<file path="config.mk">
export PLATFORM = ihp-sg13g2
export DESIGN_NAME = ber_delay_line
export DESIGN_NICKNAME = d
export VERILOG_FILES = /design/src/rtl/ber_delay_line.sv
export SDC_FILE = /design/constraint.sdc
export NUM_CORES = 1
export LEC_CHECK = 0
export ABC_AREA = 1
export BUFFER_PORTS_ARGS = -buffer_cell sg13g2_buf_2
export CELL_PAD_IN_SITES_DETAIL_PLACEMENT = 2
export CELL_PAD_IN_SITES_GLOBAL_PLACEMENT = 2
export CORE_ASPECT_RATIO = 0.7
export CORE_UTILIZATION = 44
export DETAILED_ROUTE_END_ITERATION = 7
export MAX_ROUTING_LAYER = Metal4
export PLACE_DENSITY = 0.85
export SYNTH_ARGS = -nofsm -noshare
export SYNTH_HDL_FRONTEND = slang
export SYNTH_SLANG_ARGS = --single-unit
</file>
<file path="constraint.sdc">
create_clock -name clk -period 1.04 [get_ports clk]
set_input_delay 0.104 -clock clk [delete_from_list [all_inputs] [get_ports clk]]
set_output_delay 0.104 -clock clk [all_outputs]
set_load 0.02 [all_outputs]
</file>
<file path="src/rtl/ber_delay_line.sv">
// Transmit-bit history: entry 0 is the newest bit, with one read tap selected by latency.
module ber_delay_line #(
  parameter int DEPTH = 64,
  parameter int SEL_W = $clog2(DEPTH)
) (
  input  logic             clk,
  input  logic             rst,
  input  logic             shift_en,
  input  logic             din,
  input  logic [SEL_W-1:0] sel,
  output logic             tap
);

  logic [DEPTH-1:0] hist;

  // NOTE: the history is flops rather than RAM, so it gets a reset; a stale history
  // after reset would let a half-filled window align by accident.
  always_ff @(posedge clk or negedge rst) begin
    if (!rst) begin
      hist <= '0;
    end else if (shift_en) begin
      hist <= {hist[DEPTH-2:0], din};
    end
  end

  // The tap is read before the same-cycle shift lands.
  assign tap = hist[sel];

endmodule

</file>
==> metrics.log, run 1 <==
INFO  metric run_status = complete, but fails checks
INFO  metric violations = max-fanout violations, negative setup slack
INFO  metric dpl.cell_count = 429
INFO  metric flip_flop_and_latch_count_after_synthesis = 64
INFO  metric worstSetupPathType = reg -> out
INFO  metric slew_headroom = 90.6%
INFO  metric grt_util_metal3 = 12.1%
INFO  metric vias = 2,731
INFO  metric r2r-start = hist[16]$_DFFE_PN0P_
INFO  metric taps = 0
INFO  metric rows = 25
INFO  metric netlist-cell-type-count = 17
INFO  metric final_layout_size_suffix_gt1_share = 16.3%
INFO  metric max_clock_freq = 0.776 GHz
INFO  metric max_cap_viol_count = 0
INFO  metric final_net_count = 467
INFO  metric largest_fanout_on_the_critical_path = 2
INFO  metric first_iter_violations = 88
INFO  metric netSwitchingPower = 1.29 mW
INFO  metric grt_setup_unrepaired = yes
INFO  metric crit_arrival = 1.18 ns
INFO  metric biggestRegsByFlops = hist (64)
INFO  metric cts_tree = done
INFO  metric reg2reg_depth = 5
INFO  metric finClkSkew = 0.00265 ns
INFO  metric drv_fanout = 1
INFO  metric max_reg_flops = 64
INFO  metric place_congestion = 0.556
INFO  metric ys.warnings.count = 1
INFO  metric grt_antenna_before_repair = 0
INFO  metric syn_nets = 400
INFO  metric initial_core_util = 45.3%
INFO  metric tns = -0.248 ns
INFO  metric layout_setup_ws = -0.248 ns
INFO  metric synth-seq-area-share = 53.1%
INFO  metric antenna_left = 0
INFO  metric cts-buffers-inserted = 17
INFO  metric hpwlAfterDp = 9050 um
INFO  metric aggregate_global_routing_overflow = 0
INFO  metric yosysTopAreaCellShare = 53.1%
INFO  metric post_drt_wl_per_cell = 27.6 um
INFO  metric first_global_vias = 3,137
INFO  metric worstSkewPairLatency = 0.33 ns
INFO  metric cts.sinks = 64
INFO  metric period_minus_slack = 1.29 ns
INFO  metric regToRegSetupSlack = 0.41 ns
INFO  metric via_per_inst = 6.00
INFO  metric finish.utilization = 51.5%
INFO  metric seq_power_share = 60.4%
INFO  metric endpoint_kind = primary output
INFO  metric drt_drc_violations_left = 0
INFO  metric num_io_pins = 11
INFO  metric ir_drop = 17,500 uV
INFO  metric cts_h_tree_depth = 4
INFO  metric placeableCoreArea = 13,000 sq um
INFO  metric worst_pin_slew = 0.236 ns
INFO  metric timing_max_transition_violations_final = 0
INFO  metric area_of_all_placed_cells_without_fillers = 6710 sq um
INFO  metric buffer_ports.inserted = 10
INFO  metric worst_setup_path_start_kind = register
INFO  metric cts_root_buffer = sg13g2_buf_4
INFO  metric synth_top_area_cell = sg13g2_dfrbpq_1
INFO  metric r2r_end = hist[16]$_DFFE_PN0P_
INFO  metric chipWidth = 173 um
INFO  metric max_flop_register = hist
INFO  metric use_metal2 = 20.5%
INFO  metric hold_ws = 0.0296 ns
INFO  metric timing.final.setup_violations = 1
INFO  metric drt_pass1_iterations = 4
INFO  metric antennaDiodeCount = 0
INFO  metric busiest_layer = Metal2
INFO  metric final.period_utilization = 124%
INFO  metric avgSynthCellArea = 15.1 sq um
INFO  metric placement.setup.worst_slack = -0.104 ns
INFO  metric wirelength = 12,600 um
INFO  metric power_density = 968 nW/um^2
INFO  metric mappedNetlistArea = 5900 sq um
INFO  metric grt_max_degree = 17
INFO  metric hold_path.class = in -> async
INFO  metric timing_hold_violations_final = 0
INFO  metric dpl-instance-area = 6190 sq um
INFO  metric fraction_of_power_spent_switching_nets = 19.9%
INFO  metric p_clk_share = 28.4%
INFO  metric grt_first_pass_wirelength = 20,700 um
INFO  metric comb_power_share = 11.2%
INFO  metric totalPowerFinal = 6.49 mW
INFO  metric area_overhead_vs_synth = 13.7%
INFO  metric die-height = 132 um
INFO  metric gate_count_after_technology_mapping = 390
INFO  metric power.internal = 5.20 mW
INFO  metric fp.dieArea = 22,900 sq um
INFO  metric use_metal4 = 0%
INFO  metric grt_usage = 11.0%
INFO  metric ctsLongestPathBuffers = 2
INFO  metric finalNonFillerCells = 455
INFO  metric crit_required = 0.94 ns
INFO  metric ys_top_cells_by_area = sg13g2_dfrbpq_1 (53%), sg13g2_nand2_1 (12%), sg13g2_o21ai_1 (8.1%)
INFO  metric p_leak = 423 nW
INFO  metric worst_setup_hold_path_clk_slew = 0.03 ns
==> worst max-delay path, stage by stage, from the launching register on <==
cell and delay [ns]:
sg13g2_dfrbpq_1 0.19, sg13g2_inv_2 0.05, sg13g2_nand2_2 0.03, sg13g2_nand3_1 0.09, sg13g2_nand3_1 0.05, sg13g2_nand3_1 0.11
sg13g2_nand3_1 0.07, sg13g2_nand3_1 0.08, sg13g2_nand2_1 0.06, sg13g2_buf_2 0.10
==> power groups by stage <==
stage | Combinational (mW) | Clock [mW] | Sequential [mW]
2_1_floorplan | 0.455 | 0 | 3.88
3_3_place_gp | 0.636 | 0 | 3.92
3_5_place_dp | 0.681 | 0 | 3.93
4_1_cts | 0.718 | 1.88 | 3.92
5_1_grt | 0.827 | 1.97 | 3.95
6_report | 0.726 | 1.85 | 3.92
==> placed cells by master, fill, tap and decap left out, drive strengths merged <==
master,netlist,layout
inv,51,51
o21ai,53,53
nor2,18,18
buf,25,89
dlygate4sd3,0,1
nand2,102,102
a21oi,26,26
mux2,2,2
nand3,48,48
nor2b,1,1
dfrbpq,64,64
==> repair_timing <==
| item | in CTS | in global routing |
|---|---|---|
| gates resized for setup | 16 | 4 |
| hold buffers | 1 | 0 |
| endpoints found under the hold margin | 1 | 0 |
| setup endpoints to repair | 1 | 1 |
| pin swaps | 9 | 5 |
| setup buffers | 6 | 2 |
==> area by class of cell <==
| class | count | area [sq um] |
|---|---|---|
| fill | 844 | 6310 |
| sequential | 64 | 3140 |
| multi-input combinational | 250 | 2100 |
| timing repair buffer | 73 | 760 |
| clock buffer | 17 | 392 |
| inverter | 51 | 310 |
==> routing by layer <==
layer | routed length, um | vias up
Metal5 | 0 | -
Metal4 | 40 | 0
Metal3 | 5490 | 12
Metal2 | 7040 | 1290
Metal1 | - | 1429
==> worst max path at each step <==
stage | start | end | slack (ns) | depth (start not counted)
final | hist[1]$_DFFE_PN0P_ | tap | -0.25 | 9
after global routing | hist[58]$_DFFE_PN0P_ | tap | -0.37 | 9
after CTS | hist[16]$_DFFE_PN0P_ | tap | -0.25 | 9
after detailed placement | sel[0] | tap | -0.10 | 12
after global placement | sel[0] | tap | -0.06 | 12
after floorplan | sel[2] | tap | 0.23 | 10
==> Yosys cell counts, drive strengths merged <==
| cell | number |
|---|---|
| inv | 51 |
| buf | 25 |
| nand2 | 102 |
| nor2 | 18 |
| a21oi | 26 |
| o21ai | 53 |
| mux2 | 2 |
| dfrbpq | 64 |
| nand3 | 48 |
| nor2b | 1 |
==> cell families after synthesis <==
group,after synthesis,share of synthesized area (%)
AO/OA/AOI/OAI,79,12.1
buffers and inverters,76,11.7
flip-flops,64,53.1
multiplexers,2,0.615
AND/OR/NAND/NOR,169,22.5
(Power assumes the default switching activity.)
==> run 2, diff against run 1 <==
Settings changed: ABC_AREA 1 to not set, CORE_UTILIZATION 44 to 51, PLACE_DENSITY 0.85 to 0.84.
==> metrics.log, run 2 <==
INFO  metric netlist-cell-type-count = 16 (-1)
INFO  metric grt_first_pass_wirelength = 14,900 um (-28%)
INFO  metric taps = 0 (unchanged)
INFO  metric final_layout_size_suffix_gt1_share = 26.4% (+10 points)
INFO  metric area_overhead_vs_synth = 13.4%
INFO  metric period_minus_slack = 1.47 ns (+0.181 ns)
INFO  metric worst_setup_path_start_kind = register
INFO  metric p_leak = 301 nW (-29%)
INFO  metric place_congestion = 0.546 (-1.8%)
INFO  metric synth_top_area_cell = sg13g2_dfrbpq_1
INFO  metric layout_setup_ws = -0.429 ns (-0.181 ns)
INFO  metric via_per_inst = 7.55 (+26%)
INFO  metric worst_setup_hold_path_clk_slew = 0.03 ns (about the same)
INFO  metric r2r_end = hist[61]$_DFFE_PN0P_
INFO  metric hpwlAfterDp = 6160 um (-32%)
INFO  metric synth.cells.most_frequent = sg13g2_dfrbpq_1 (64), sg13g2_mux2_1 (64), sg13g2_mux4_1 (17), sg13g2_buf_1 (7)
INFO  metric rows = 22 (-12%)
INFO  metric regToRegSetupSlack = 0.53 ns (+0.12 ns)
INFO  metric crit_arrival = 1.37 ns (+0.19 ns)
INFO  metric max_reg_flops = 64 (unchanged)
INFO  metric vias = 1,745 (-36%)
INFO  metric totalPowerFinal = 6.88 mW (+5.9%)
INFO  metric ys.warnings.count = 1 (unchanged)
INFO  metric synth-seq-area-share = 58.4% (+5.2 points)
INFO  metric ys_top_cells_by_area = sg13g2_dfrbpq_1 (58%), sg13g2_mux2_1 (22%), sg13g2_mux4_1 (12%)
INFO  metric aggregate_global_routing_overflow = 0 (unchanged)
INFO  metric first_iter_violations = 141 (+60%)
INFO  metric cts.sinks = 64 (unchanged)
INFO  metric drt_drc_violations_left = 0 (unchanged)
INFO  metric grt_usage = 10.2% (-0.78 points)
INFO  metric post_drt_wl_per_cell = 41.6 um (+51%)
INFO  metric cts_root_buffer = sg13g2_buf_4
INFO  metric drv_fanout = 1 (unchanged)
INFO  metric power_density = 1130 nW/um^2 (+17%)
INFO  metric grt_antenna_before_repair = 0 (unchanged)
INFO  metric ctsLongestPathBuffers = 2 (unchanged)
INFO  metric fp.dieArea = 19,100 sq um (-17%)
INFO  metric max_flop_register = hist
INFO  metric wirelength = 9620 um (-24%)
INFO  metric buffer_ports.inserted = 10 (unchanged)
INFO  metric timing_max_transition_violations_final = 0 (unchanged)
INFO  metric yosysTopAreaCellShare = 58.4% (+5.2 points)
INFO  metric grt_setup_unrepaired = yes
INFO  metric worstSetupPathType = reg -> out
INFO  metric initial_core_util = 52.8% (+7.4 points)
INFO  metric die-height = 121 um (-8.4%)
INFO  metric biggestRegsByFlops = hist (64)
INFO  metric grt_max_degree = 17 (unchanged)
INFO  metric cts-buffers-inserted = 17 (unchanged)
INFO  metric max_cap_viol_count = 0 (unchanged)
INFO  metric flip_flop_and_latch_count_after_synthesis = 64 (unchanged)
INFO  metric mappedNetlistArea = 5370 sq um (-9.0%)
INFO  metric crit_required = 0.94 ns (about the same)
INFO  metric first_global_vias = 1,980 (-37%)
INFO  metric cts_tree = done
INFO  metric gate_count_after_technology_mapping = 178 (-54%)
INFO  metric finClkSkew = 0.00401 ns (+0.00135 ns)
INFO  metric timing_hold_violations_final = 0 (unchanged)
INFO  metric final_common_cell = sg13g2_mux2_1
INFO  metric antenna_left = 0 (unchanged)
INFO  metric max_clock_freq = 0.681 GHz (-12%)
INFO  metric yosys_most_used_dff = sg13g2_dfrbpq_1
INFO  metric placeableCoreArea = 10,200 sq um (-22%)
INFO  metric ir_drop = 10,400 uV (-41%)
INFO  metric worstSkewPairLatency = 0.33 ns (about the same)
INFO  metric final.period_utilization = 141% (+17 points)
INFO  metric final_net_count = 243 (-48%)
INFO  metric drt_pass1_iterations = 4 (unchanged)
INFO  metric antennaDiodeCount = 0 (unchanged)
INFO  metric hold_path.class = in -> async
INFO  metric chipWidth = 158 um (-9.1%)
INFO  metric endpoint_kind = primary output
INFO  metric cts_h_tree_depth = 4 (unchanged)
INFO  metric worst_pin_slew = 0.237 ns (+0.00106 ns)
INFO  metric timing.final.setup_violations = 1 (unchanged)
INFO  metric avgSynthCellArea = 30.2 sq um (+99%)
INFO  metric reg2reg_depth = 2 (-3)
INFO  metric run_status = complete, but fails checks
INFO  metric layout.cells.most_common_list = sg13g2_mux2_1 (64), sg13g2_dfrbpq_1 (52), sg13g2_buf_8 (23), sg13g2_buf_2 (23), sg13g2_mux4_1 (17)
INFO  metric syn_nets = 188 (-53%)
INFO  metric setup.worst_path.start = hist[55]$_DFFE_PN0P_
INFO  metric largest_fanout_on_the_critical_path = 3 (+1)
INFO  metric slew_headroom = 90.5% (about the same)
INFO  metric hold_ws = 0.0251 ns (-0.00449 ns)
INFO  metric num_io_pins = 11 (unchanged)
INFO  metric violations = max-fanout violations, negative setup slack
INFO  metric fillerInstances = 501 (-41%)
INFO  metric r2r-start = hist[60]$_DFFE_PN0P_
[run 2: critical path: stages (launching register included)]
cell and delay [ns]:
sg13g2_dfrbpq_2 0.19, sg13g2_mux4_1 0.21, sg13g2_a221oi_1 0.22, sg13g2_a221oi_1 0.15, sg13g2_a21o_1 0.17, sg13g2_buf_8 0.09
[run 2: area by class of cell]
type / instances / area [sq um] / share of cell area [%]
clock buffer: 17 / 392 / 6.43
multi-input combinational: 99 / 2000 / 32.8
timing repair buffer: 49 / 535 / 8.78
sequential: 64 / 3160 / 51.8
inverter: 2 / 10.9 / 0.179
[run 2: per-layer routing]
metal | wire length (um) | GRT usage, %
Metal5 | 0 | -
Metal4 | 198 | 0
Metal3 | 3980 | 10.7
Metal2 | 5440 | 19.8
[run 2: timing repair]
action | in CTS | in global routing
setup endpoints to repair | 1 | 1
hold buffers | 1 | 0
hold endpoints to repair | 1 | 0
resized for setup | 10 | 3
pin swaps | 3 | 2
setup buffers | 6 | 0
[run 2: cells by family (layout without fill, tap and decap cells)]
kind of cell / after synthesis / count (layout) / synth area share [%]
muxes: 81 / 81 / 33.7
DFF: 64 / 64 / 58.4
buffers and inverters: 15 / 68 / 4.42
AOI/OAI and AO/OA: 9 / 9 / 2.09
and+or+nand+nor: 9 / 9 / 1.45
[run 2: through the flow]
step	util [%]	instances	setup TNS (ns)	area, sq um	setup slack [ns]
4_1_cts	59.8	231	-0.401	6090	-0.401
3_3_place_gp	55.1	207	-0.0691	5610	-0.0691
5_1_grt	59.9	231	-0.482	6090	-0.482
3_5_place_dp	55.1	207	-0.134	5610	-0.134
2_1_floorplan	-	178	0	5370	0.0918
6_report	59.9	231	-0.429	6090	-0.429
[run 2: how the worst max path moves through the flow]
| stage | endpoint | slack [ns] |
|---|---|---|
| floorplan | tap | 0.09 |
| global placement | tap | -0.07 |
| detailed placement | tap | -0.13 |
| CTS | tap | -0.40 |
| global route | tap | -0.48 |
| finish | tap | -0.43 |
[run 2: power by group]
| part | internal (mW) | switching (mW) |
|---|---|---|
| sequential | 3.98 | 0.296 |
| clock | 1.16 | 0.682 |
| combinational | 0.505 | 0.257 |
